File: config.mk
export PLATFORM = asap7
export DESIGN_NAME = iobus_arbiter
export DESIGN_NICKNAME = d
export VERILOG_FILES = /design/src/rtl/iobus_arb_pkg.sv /design/src/rtl/iobus_arbiter_rr_picker.sv /design/src/rtl/iobus_arbiter.sv
export SDC_FILE = /design/constraint.sdc
export NUM_CORES = 1
export LEC_CHECK = 0
export BUFFER_PORTS_ARGS = -buffer_cell BUFx2_ASAP7_75t_R
export CAP_MARGIN = 0
export CORE_MARGIN = 1.5
export CORE_UTILIZATION = 42
export CORNER = BC
export DETAILED_ROUTE_END_ITERATION = 10
export GPL_TIMING_DRIVEN = 1
export PLACE_DENSITY_LB_ADDON = 0.25
export SLEW_MARGIN = 30
export SYNTH_ARGS = -nofsm -noshare
export SYNTH_HDL_FRONTEND = slang
export SYNTH_SLANG_ARGS = --single-unit
File: constraint.sdc
# times in ps, capacitances in fF
create_clock -name CLK -period 180 [get_ports CLK]
set_input_delay 18 -clock CLK [delete_from_list [all_inputs] [get_ports CLK]]
set_output_delay 18 -clock CLK [all_outputs]
set_load 1 [all_outputs]
File: src/rtl/iobus_arb_pkg.sv
// Shared types and MMIO constants for the IOBUS arbiter.
// Optional lock mode: IOBUS_ARB_LOCK_EN.
package iobus_arb_pkg;

  typedef enum logic [1:0] {
    IDLE,
    BUS,
    RESP
  } arb_state_t;

  localparam int IOBUS_AW = 32;
  localparam int IOBUS_DW = 32;

  localparam logic [31:0] SWITCHES_AD = 32'h1100_0000;
  localparam logic [31:0] LEDS_AD     = 32'h1100_0020;
  localparam logic [31:0] SSEG_AD     = 32'h1100_0040;

  function automatic int idx_w(input int n);
    return (n > 1) ? $clog2(n) : 1;
  endfunction

endpackage

File: src/rtl/iobus_arbiter_rr_picker.sv
// Rotating-priority encoder: first set request after the
// last-served index, wrapping modulo N.
module rr_picker
  import iobus_arb_pkg::*;
#(
  parameter int N  = 2,
  parameter int IW = idx_w(N)
) (
  input  logic [N-1:0]  req,
  input  logic [IW-1:0] last,
  output logic [N-1:0]  gnt,
  output logic [IW-1:0] idx,
  output logic          any
);

  logic [IW-1:0] j;

  always_comb begin
    gnt = '0;
    idx = '0;
    any = 1'b0;
    j   = '0;
    for (int k = 1; k <= N; k++) begin
      j = IW'((int'(last) + k) % N);
      if (!any && req[j]) begin
        any    = 1'b1;
        gnt[j] = 1'b1;
        idx    = j;
      end
    end
  end

endmodule

File: src/rtl/iobus_arbiter.sv
// Round-robin arbiter sharing one MMIO bus among NUM_REQ masters.
// Define IOBUS_ARB_LOCK_EN to honour REQ_LOCK bursts.
module iobus_arbiter
  import iobus_arb_pkg::*;
#(
  parameter int NUM_REQ  = 2,
  parameter int AW       = IOBUS_AW,
  parameter int DW       = IOBUS_DW,
  parameter int LOCK_MAX = 4
) (
  input  logic                  CLK,
  input  logic                  RST_N,
  input  logic [NUM_REQ-1:0]    REQ_VLD,
  input  logic [NUM_REQ-1:0]    REQ_WR,
  input  logic [NUM_REQ-1:0]    REQ_LOCK,
  input  logic [NUM_REQ*AW-1:0] REQ_ADDR,
  input  logic [NUM_REQ*DW-1:0] REQ_WDATA,
  output logic [NUM_REQ-1:0]    REQ_RDY,
  output logic [NUM_REQ-1:0]    RSP_VLD,
  output logic [DW-1:0]         RSP_RDATA,
  output logic [AW-1:0]         IOBUS_ADDR,
  output logic [DW-1:0]         IOBUS_OUT,
  output logic                  IOBUS_WR,
  input  logic [DW-1:0]         IOBUS_IN
);

  localparam int IW = idx_w(NUM_REQ);

  arb_state_t         state;
  logic [IW-1:0]      last;
  logic [IW-1:0]      win_q;
  logic [NUM_REQ-1:0] rr_gnt;
  logic [IW-1:0]      rr_idx;
  logic               rr_any;
  logic [NUM_REQ-1:0] gnt;
  logic [IW-1:0]      win;
  logic               any;
  logic [AW-1:0]      sel_addr;
  logic [DW-1:0]      sel_wdata;

  rr_picker #(.N(NUM_REQ), .IW(IW)) u_pick (
    .req  (REQ_VLD),
    .last (last),
    .gnt  (rr_gnt),
    .idx  (rr_idx),
    .any  (rr_any)
  );

`ifdef IOBUS_ARB_LOCK_EN
  localparam int CW = $clog2(LOCK_MAX + 1);
  logic          lock_pend;
  logic [CW-1:0] lock_cnt;
  logic [CW-1:0] cnt_nxt;
  logic          lock_take;

  // A pending lock re-grants the previous winner ahead of RR.
  assign lock_take = lock_pend && REQ_VLD[last];
  assign cnt_nxt   = lock_take ? CW'(lock_cnt + 1'b1) : CW'(1);
  assign gnt = lock_take ? (NUM_REQ'(1) << last) : rr_gnt;
  assign win = lock_take ? last : rr_idx;
  assign any = lock_take | rr_any;
`else
  logic lock_unused;
  localparam int LOCK_MAX_UNUSED = LOCK_MAX;
  assign lock_unused = ^REQ_LOCK;
  assign gnt = rr_gnt;
  assign win = rr_idx;
  assign any = rr_any;
`endif

  assign sel_addr  = REQ_ADDR[int'(win) * AW +: AW];
  assign sel_wdata = REQ_WDATA[int'(win) * DW +: DW];
  assign REQ_RDY   = (state == IDLE) ? gnt : '0;

  always_ff @(posedge CLK or negedge RST_N) begin
    if (!RST_N) begin
      state      <= IDLE;
      last       <= IW'(NUM_REQ - 1);
      win_q      <= '0;
      IOBUS_ADDR <= '0;
      IOBUS_OUT  <= '0;
      IOBUS_WR   <= 1'b0;
      RSP_VLD    <= '0;
      RSP_RDATA  <= '0;
`ifdef IOBUS_ARB_LOCK_EN
      lock_pend  <= 1'b0;
      lock_cnt   <= '0;
`endif
    end else begin
      unique case (state)
        IDLE: begin
          if (any) begin
            IOBUS_ADDR <= sel_addr;
            IOBUS_OUT  <= sel_wdata;
            IOBUS_WR   <= REQ_WR[win];
            win_q      <= win;
            last       <= win;
            state      <= BUS;
`ifdef IOBUS_ARB_LOCK_EN
            lock_cnt   <= cnt_nxt;
            lock_pend  <= REQ_LOCK[win] &&
                          (int'(cnt_nxt) < LOCK_MAX);
`endif
          end
        end
        BUS: begin
          RSP_VLD    <= NUM_REQ'(1) << win_q;
          RSP_RDATA  <= IOBUS_WR ? '0 : IOBUS_IN;
          IOBUS_ADDR <= '0;
          IOBUS_OUT  <= '0;
          IOBUS_WR   <= 1'b0;
          state      <= RESP;
        end
        RESP: begin
          RSP_VLD   <= '0;
          RSP_RDATA <= '0;
          state     <= IDLE;
        end
        default: state <= IDLE;
      endcase
    end
  end

endmodule

==> impl_metrics.ini, run 1 <==
[clock_network]
numClockSinks = 103
clock_latency_ps = 48
cts_max_level = 3
clk_path_buf_depth = 2
cts_made_buffers = 9
clkTransAtPathRegs_ps = 20
cts-root-buf = BUFx4
cts_tree = done

[detailed_routing]
dr.pass1.iters = 4
wire_per_inst_um = 2.21
ant_nets = 0
drt_iter0_markers = 222
m2_length_um = 694
vias = 7529
viasPerCell = 6.55
m4_length_um = 431
wl_um = 2540
dr_wl_m3_um = 1230
drc = 0

[sta]
worst_slew_pin_slew_ps = 87.2
fmax_mhz = 5250
rsz0062_at_grt = yes
finalHoldViolCount = 0
clock_skew_ps = 2.43
period_share_pct = 106
finalSetupViolCount = 22
tns_ps = -129
worst_slack_ps = -10.5
max-slew-margin-rel_pct = 72.8
period_needed_ps = 191
finalMaxSlewViolations = 0

[pwr]
comb_power_share_pct = 53.9
power_mw = 4.41
p_sw_share_pct = 35.0
power_frac_seq_pct = 33.8
intPower_mw = 2.87
p_clk_share_pct = 12.3
p_leak_nw = 54.5
power_density_nw_per_um2 = 37700
power.switching_mw = 1.54
vdd_ir_drop_max_mv = 11.5

[critical_path]
setup.worst_path.start = state[0]
crit_slowest_cell = DFFASRHQNx1
crit_path_max_incr_delay_ps = 47
critical_path_arrival_ps = 234
path_class = reg -> reg
reg2reg_depth = 6
endpoint = IOBUS_OUT[31]
rrSetupSlack_ps = -11
worstPathCellList = AND2x4 > OA211x2 > BUFx3 > BUFx12f > BUFx12f > AO222x2
required_ps = 223
critPathBufInv = 3
start_kind = flop
end_kind = flop
cp.depth = 6
critPathMaxFanout = 16
rr_endpoint = IOBUS_OUT[31]
r2r_start = state[0]
crit_top_cell = BUFx12f
cpLargestDelayFamily = compound AO/OA/AOI/OAI gates

[global_routing]
grt_pass1_wl_um = 3140
grt_overflow = 0
first_global_vias = 6184
grt_max_degree = 51
grt_usage_pct = 10.6

[place]
portBuffers = 266
dpl.hpwl_um = 1420
gp_congestion = 0.562
placed_cell_area_um2 = 88.9

[floorplanning]
start_util_pct = 42.5
ios = 269
dieArea_um2 = 233
die_x_um = 15.3
design.core.area_um2 = 149
fp.dieH_um = 15.3
rows = 45

[yosys]
synth_most_common_cell = INVx1
netlist_area_um2 = 63.3
synth-seq-cells = 103
yosys_warnings = 1
async_flop_share_pct = 100
seq_area_frac_synth_pct = 61.7
syn_inst = 354
synth_top_cell_by_area = DFFASRHQNx1
synth_area_leaders = DFFASRHQNx1, AO222x2, INVx1, AO32x1, BUFx2
synthTopCellsByCount = INVx1, DFFASRHQNx1, AO222x2, AO32x1, BUFx2
yosysTopAreaCellShare_pct = 61.7
ys_types = 19
synth_top_flop_cell = DFFASRHQNx1
syn_area_per_cell_um2 = 0.179

[layout]
drive_gt1_share_pct = 66.7
diodes = 0
design_area_um2 = 117
nNetsFinal = 1223
area_delta_synth_final_pct = 85.2

[worst_hold_path]
hold_path.class = in -> reg

[status]
violations = negative setup slack
status = complete, but fails checks

[run]
max_cap_violations = 0
[cell usage in the layout, fill, tap and decap left out, types with 2 or more instances in the layout]
cell	synthesis	final
AO222x2	65	65
AO21x1	4	4
BUFx6f	5	12
BUFx3	2	8
DFFASRHQNx1	103	103
OAI21x1	2	2
BUFx4	0	9
AND3x1	2	2
TIEHIx1	1	103
BUFx2	21	593
OA211x2	2	2
AO32x1	32	32
BUFx8	0	4
NAND2x1	2	2
INVx1	105	105
BUFx12f	0	6
[sequential cells by signal, summed over array words and instances (netlist names)]
register,cells
IOBUS_OUT,32
IOBUS_ADDR,32
RSP_VLD,2
IOBUS_WR,1
RSP_RDATA,32
win_q,1
last,1
state,2
[what timing repair did]
item | 4_1_cts | 5_1_grt
hold endpoints to repair | 111 | 66
resized for setup | 9 | 17
hold buffers | 165 | 163
setup buffers | 5 | 3
cloned | 1 | 4
setup endpoints to repair | 2 | 46
pin swaps | 3 | 3
[logic make-up (layout without fill, tap and decap cells)]
group,count (synthesis),after routing,share of synthesized area (%)
buffers and inverters,136,740,11.7
flip-flops,103,103,61.7
AO/OA/AOI/OAI,106,106,25.3
other,1,103,0.0691
AND/OR/NAND/NOR,7,7,1.06
XOR/XNOR,1,1,0.253
[through the flow]
stage               setup slack [ps]  util [%]  instances  hold slack [ps]
global placement                19.7      59.7        793             25.8
finish                         -10.5      78.7       1150             2.31
detailed placement              17.4      59.7        793             26.2
floorplan                       8.30         -        456            -7.79
CTS                            -10.4      69.7        980            -16.6
global route                   -16.2      78.7       1150           0.0656
[worst min path at each step]
stage	start	to	slack (ps)	cells after the start
CTS	REQ_ADDR[29]	IOBUS_ADDR[29]	-17	2
finish	REQ_VLD[0]	state[0]	2	4
global placement	RST_N	RSP_RDATA[0]	26	1
floorplan	RST_N	last	-8	0
global route	REQ_VLD[0]	state[0]	0.07	4
detailed placement	RST_N	RSP_RDATA[5]	26	1
[area by class of cell]
cell class,count,area [um2]
clock buffer,15,1.92
clock inverter,1,0.0875
fill,604,31.7
inverter,105,4.59
multi-input combinational,114,16.9
sequential,103,39.0
tap,90,2.62
tie,103,4.51
timing repair buffer,619,47.6
[power groups by stage]
stage / logic, mW / registers [mW] / clock network (mW)
6_report: 2.38 / 1.49 / 0.545
5_1_grt: 2.47 / 1.51 / 0.570
4_1_cts: 2.14 / 1.49 / 0.545
3_5_place_dp: 2.00 / 1.51 / 0
3_3_place_gp: 1.98 / 1.51 / 0
2_1_floorplan: 1.38 / 1.50 / 0
[routing by layer]
| layer | part of all wire (%) | vias to the layer above | track usage (%) |
|---|---|---|---|
| M4 | 17 | 181 | 6.25 |
| M3 | 49 | 900 | 19.5 |
| M6 | 0 | 0 | 0 |
| M5 | 7.2 | 0 | 5.27 |
| M1 | - | 2596 | - |
| M2 | 27 | 3852 | 21.6 |
| M7 | 0 | - | 0 |
[worst register-to-register path, stage by stage, from the launching register on]
cell	delay [ps]
DFFASRHQNx1	47
AND2x4	19
OA211x2	30
BUFx3	18
BUFx12f	16
BUFx12f	17
AO222x2	39
Note: power is estimated with default switching activity, not from simulation.
==> inputs of run 2 (changes only) <==
Settings changed: CORE_UTILIZATION 42 to 45, SYNTH_HIERARCHICAL from default to 1, SYNTH_MINIMUM_KEEP_SIZE from default to 0.
==> run 2 against run 1 <==
Net effect:
- the run still ends with negative setup slack unresolved
- clock power fell by 9.5%
- sequential power rose by 5%
- synthesized cell count rose by 58%
- first-iteration DRC count fell by 28%
- synthesized area rose by 25%
- non-clock buffer count fell by 27
- register-to-register slack barely moved
- sequential share of layout area fell by 4.3 points
- largest cell class unchanged
- highest routed layer unchanged
==> impl_metrics.ini, run 2 <==
[pwr]
p_sw_share_pct = 41.2
power_density_nw_per_um2 = 34700
p_leak_nw = 65.6
power_mw = 4.66
comb_power_share_pct = 55.8
vdd_ir_drop_max_mv = 11.1
power.switching_mw = 1.92
p_clk_share_pct = 10.6
intPower_mw = 2.74
power_frac_seq_pct = 33.6

[layout]
final_cell_count_no_fill = 1325
largest_registers = IOBUS_ADDR: 32 flops, IOBUS_OUT: 32 flops, RSP_RDATA: 32 flops
final_cell_mix = BUFx2, INVx1, DFFASRHQNx1, TIEHIx1, OA21x2
final_common_cell = BUFx2
drive_gt1_share_pct = 58.9
multi_input_area_um2 = 30.2
fillCellCount = 710
seqCellArea_um2 = 39.0
diodes = 0
area_delta_synth_final_pct = 70.4
nNetsFinal = 1392
design_area_um2 = 135

[worst_hold_path]
hold_start = REQ_WDATA[49]
whs_endpoint = IOBUS_OUT[17]
whs_path_depth = 5
hold_path.class = in -> reg

[floorplanning]
start_util_pct = 46.0
rows = 48
dieArea_um2 = 264
design.core.area_um2 = 171
ios = 269
fp.dieH_um = 16.2
die_x_um = 16.2

[yosys]
synthTopCellsByCount = INVx1, DFFASRHQNx1, NAND2x1, OA21x2, OAI22x1
synth_top_cell_by_area = DFFASRHQNx1
seq_area_frac_synth_pct = 49.5
synth_top_flop_cell = DFFASRHQNx1
synth-xor-area-share_pct = 0.203
synth-seq-cells = 103
yosys.area_share.simple_pct = 8.66
syn_area_per_cell_um2 = 0.141
synth_comb_area_leader = compound AO/OA/AOI/OAI gates
synth_area_leaders = DFFASRHQNx1, OAI22x1, INVx1, OA21x2, NAND2x1
netlist_area_um2 = 78.9
ys_types = 22
yosys_warnings = 33
yosysTopAreaCellShare_pct = 49.5
synth_most_common_cell = INVx1
synth_fa_ha_area_share_pct = 0
synth_compound_area_share_pct = 26.1
async_flop_share_pct = 100
syn_inst = 560

[global_routing]
grt_usage_pct = 10.6
grt_overflow = 0
first_global_vias = 7320
grt_pass1_wl_um = 3600
grt_max_degree = 27

[clock_network]
clk_path_buf_depth = 2
cts_max_level = 3
numClockSinks = 103
cts_made_buffers = 9
clock_latency_ps = 50
clkTransAtPathRegs_ps = 24
cts-root-buf = BUFx4
cts_tree = done

[critical_path]
critical_path_arrival_ps = 176
reg2reg_depth = 9
crit_path_max_incr_delay_ps = 45
critPathMaxFanout = 2
required_ps = 162
worstPathCellList = INVx1 > AOI21x1 > BUFx24 > AND3x1 > BUFx3
r2r_start = last
critPathBufInv = 3
path_class = reg -> out
cpLargestDelayFamily = buffers and inverters
crit_slowest_cell = DFFASRHQNx1
start_kind = flop
end_kind = output pin
rrSetupSlack_ps = -11
rr_endpoint = IOBUS_OUT[16]

[run]
max_cap_violations = 0

[place]
portBuffers = 266
gp_congestion = 0.567
dpl.hpwl_um = 1620
dpl.cell_count = 1018
dp_slack_ps = 15.6
placed_cell_area_um2 = 105

[sta]
fmax_mhz = 5140
period_share_pct = 108
clock_skew_ps = 4.12
finalSetupViolCount = 57
period_needed_ps = 194
worst_slew_pin_slew_ps = 77.7
finalHoldViolCount = 0
rsz0062_at_grt = yes
worst_slack_ps = -14.4
finalMaxSlewViolations = 0
tns_ps = -356
max-slew-margin-rel_pct = 75.7

[detailed_routing]
viasPerCell = 6.14
wl_um = 2720
dr.pass1.iters = 4
vias = 8131
ant_nets = 0
wire_per_inst_um = 2.05
drc = 0
drt_iter0_markers = 160

[status]
violations = negative setup slack
status = complete, but fails checks
[run 2: cell count changes after synthesis, sizes merged, moves of 4 or more]
| cell | delta |
|---|---|
| OA21 | +66 |
| INV | +63 |
| AO21 | -4 |
| AO222 | -65 |
| OAI22 | +65 |
| BUF | +10 |
| NAND2 | +67 |
[run 2: stage by stage]
step / utilization, % / hold WS (ps)
floorplan: - / -7.79
global placement: 61.3 / 35.0
detailed placement: 61.3 / 35.1
CTS: 72.6 / -13.5
global route: 78.5 / -0.0993
finish: 78.5 / 1.14
[run 2: kinds of logic (layout without fill, tap and decap cells)]
group,after synthesis,count (layout)
AO/OA/AOI/OAI,169,169
buffers and inverters,209,776
AND/OR/NAND/NOR,77,77
other,1,103
flip-flops,103,103
XOR/XNOR,1,1
[run 2: layer usage]
| metal | vias to the layer above | share of wire (%) | routed length (um) | track usage, % |
|---|---|---|---|---|
| M1 | 3002 | - | - | - |
| M6 | 0 | 0 | 0 | 0 |
| M3 | 741 | 51 | 1370 | 21.7 |
| M7 | - | 0 | 0 | 0 |
| M4 | 196 | 12 | 337 | 4.67 |
| M2 | 4192 | 29 | 788 | 20.5 |
| M5 | 0 | 8.0 | 217 | 5.25 |
[run 2: worst max-delay path by stage]
| stage | from | endpoint | slack, ps | cells past startpoint |
|---|---|---|---|---|
| 2_1_floorplan | last | IOBUS_OUT[1] | 12 | 7 |
| 3_3_place_gp | last | IOBUS_ADDR[21] | 17 | 7 |
| 3_5_place_dp | last | IOBUS_ADDR[21] | 16 | 7 |
| 4_1_cts | last | REQ_RDY[1] | -17 | 5 |
| 5_1_grt | last | REQ_RDY[1] | -23 | 5 |
| 6_report | last | REQ_RDY[1] | -14 | 5 |
[run 2: layout make-up]
class,count,share of cell area [%]
clock buffer,9,0.683
clock inverter,7,1.04
inverter,168,5.50
multi-input combinational,247,22.4
sequential,103,29.0
tap,96,2.08
tie,103,3.35
timing repair buffer,592,35.9
[run 2: what timing repair did]
action,in CTS,in global routing
setup endpoints to repair,2,53
pin swaps,3,64
endpoints found under the hold margin,120,51
hold buffers,210,61
setup buffers,7,2
gates resized for setup,13,75
gates cloned,2,9
[run 2: power by group through the flow]
stage | logic, mW | registers (mW) | clock network, mW
global placement | 2.22 | 1.59 | 0
finish | 2.60 | 1.57 | 0.493
CTS | 2.41 | 1.56 | 0.497
floorplan | 1.63 | 1.56 | 0
detailed placement | 2.23 | 1.60 | 0
global route | 2.71 | 1.58 | 0.519
[run 2: worst reg2reg max path: cells and delay by family (launching register included)]
| family | cells | stage delay (ps) |
|---|---|---|
| compound gates | 3 | 40 |
| flops | 1 | 45 |
| buf+inv | 5 | 82 |
| simple gates | 1 | 9 |
==> inputs of run 3 (changes only) <==
Settings changed: PLACE_DENSITY from default to 0.8, PLACE_DENSITY_LB_ADDON 0.25 to default, REMOVE_ABC_BUFFERS from default to 1.
==> run 3 against run 2 <==
Net effect:
- the flow still finishes with violations (negative setup slack)
- die area unchanged
- sequential share of layout area grew 2.0 points
- register-to-register slack better by 7 ps
- count of clock-buffer cells in the layout rose by 3
- flip-flop and latch count unchanged
- critical path depth increased by 4
- final area is 6.6% lower
- hold slack better by 0.56 ps
- fmax up 5.6%
- first-iteration DRC count rose by 14%
- via count decreased by 1.6%
==> impl_metrics.ini, run 3 (synthesis results as in run 2) <==
[status]
status = complete, but fails checks
violations = negative setup slack

[detailed_routing]
wire_per_inst_um = 2.03
vias = 8003
m4_length_um = 433
drc = 0
maxUsedRoutingLayer = M5
m2_length_um = 774
viasPerCell = 6.26
drt_iter0_markers = 182
dr.pass1.iters = 4
dr_wl_m3_um = 1250
ant_nets = 0
wl_um = 2590

[sta]
finalMaxSlewViolations = 0
finalHoldViolCount = 0
rsz0062_at_grt = yes
fmax_mhz = 5430
max-slew-margin-rel_pct = 74.5
clock_skew_ps = 3.64
period_share_pct = 102
period_needed_ps = 184
worst_slew_pin_slew_ps = 81.6
finalSetupViolCount = 7
worst_slack_ps = -4.02

[worst_hold_path]
whs_path_depth = 5
whs_endpoint = IOBUS_ADDR[6]
hold_path.class = in -> reg
hold_start = REQ_ADDR[38]

[layout]
final_cell_count_no_fill = 1278
nNetsFinal = 1345
final_cell_mix = BUFx2, INVx1, DFFASRHQNx1, TIEHIx1, OA21x2
final_core_util_pct = 73.3
drive_gt1_share_pct = 54.5
diodes = 0
final_common_cell = BUFx2
largest_registers = IOBUS_ADDR: 32 flops, IOBUS_OUT: 32 flops, RSP_RDATA: 32 flops
design_area_um2 = 126
fillCellCount = 666
area_delta_synth_final_pct = 59.2

[global_routing]
grt_max_degree = 45
grt_pass1_wl_um = 3730
grt_usage_pct = 10.9
first_global_vias = 7401
grt_overflow = 0

[pwr]
vdd_ir_drop_max_mv = 13.8
p_clk_share_pct = 11.0
power.switching_mw = 1.82
p_leak_nw = 57.9
p_sw_share_pct = 40.8
power_frac_seq_pct = 35.2
comb_power_share_pct = 53.8
intPower_mw = 2.64
power_density_nw_per_um2 = 35500

[floorplanning]
ios = 269
dieArea_um2 = 264
rows = 48
start_util_pct = 46.0
die_x_um = 16.2
fp.dieH_um = 16.2
design.core.area_um2 = 171

[place]
placed_cell_area_um2 = 105
gp_congestion = 0.562
dpl.hpwl_um = 1590
dpl.cell_count = 1010
portBuffers = 266

[critical_path]
required_ps = 220
critical_path_arrival_ps = 224
cpLargestDelayFamily = buffers and inverters
rrSetupSlack_ps = -4
path_class = reg -> reg
crit_slowest_cell = DFFASRHQNx1
rr_endpoint = IOBUS_OUT[29]
crit_path_max_incr_delay_ps = 46
critPathBufInv = 5
crit_top_cell = BUFx6f
start_kind = flop
r2r_start = last
critPathMaxFanout = 14
end_kind = flop
reg2reg_depth = 9
worstPathCellList = INVx1 > AOI21x1 > BUFx6f > BUFx6f > BUFx6f > NAND2x1 > OA21x2 > OAI22x1 > BUFx2

[clock_network]
cts-root-buf = BUFx4
cts_tree = done
cts_max_level = 3
clk_path_buf_depth = 2
numClockSinks = 103
cts_made_buffers = 9
clkTransAtPathRegs_ps = 24
clock_latency_ps = 49

[run]
max_cap_violations = 0
==> run 3: changes by cell type in the layout (fill, tap and decap cells not counted), sizes merged <==
cell     change
BUF         -44
CKINVDC      -3
==> run 3: tightest hold or removal path, stage by stage <==
cell	delay, ps
BUFx2	11
BUFx2	12
NAND2x1	6
OA21x2	13
OAI22x1	6
==> run 3: per-layer routing <==
layer / GRT usage (%) / vias up
M5: 3.63 / 0
M7: 0 / -
M3: 21.8 / 805
M1: - / 2908
M2: 21.8 / 4154
M4: 6.18 / 136
M6: 0 / 0
==> run 3: layout make-up <==
| type | count | area [um2] | share of cell area (%) |
|---|---|---|---|
| Timing Repair Buffer | 545 | 42.0 | 33.4 |
| Clock buffer | 12 | 1.34 | 1.07 |
| Sequential cell | 103 | 39.0 | 31.1 |
| Tie cell | 103 | 4.51 | 3.59 |
| Inverter | 168 | 7.39 | 5.88 |
| Clock inverter | 4 | 0.350 | 0.278 |
| Tap cell | 96 | 2.80 | 2.23 |
| Multi-Input combinational cell | 247 | 28.2 | 22.5 |
==> run 3: power by group through the flow <==
stage               Clock (mW)  Sequential [mW]  Combinational, mW
CTS                      0.486             1.57               2.31
global route             0.516             1.59               2.50
finish                   0.491             1.57               2.40
floorplan                    0             1.40               1.13
detailed placement           0             1.60               2.15
global placement             0             1.59               2.12
==> run 3: what timing repair did <==
action,CTS,global route
hold buffers,207,41
setup endpoints to repair,2,37
resized for setup,1,11
cloned,0,1
endpoints found under the hold margin,112,37
pin swaps,2,3
setup buffers,4,1
==> run 3: worst max path at each step <==
stage               from             end  slack [ps]  cells past startpoint
global route        last      REQ_RDY[1]          -8                      5
finish              last   IOBUS_OUT[29]          -4                      9
detailed placement  last  IOBUS_ADDR[21]          13                      7
CTS                 last      REQ_RDY[1]          -3                      5
global placement    last  IOBUS_ADDR[12]          15                      7
floorplan           last   IOBUS_ADDR[0]        -245                      4
==> run 3: stage by stage <==
stage / TNS, ps / power, mW / worst slack [ps] / hold WS (ps)
floorplan: -16699 / 2.54 / -245 / -7.79
global placement: 0 / 3.72 / 15.0 / 29.0
detailed placement: 0 / 3.74 / 13.1 / 28.3
CTS: -3.50 / 4.36 / -3.50 / -10.7
global route: -52.1 / 4.61 / -8.01 / -0.161
finish: -14.8 / 4.46 / -4.02 / 1.70
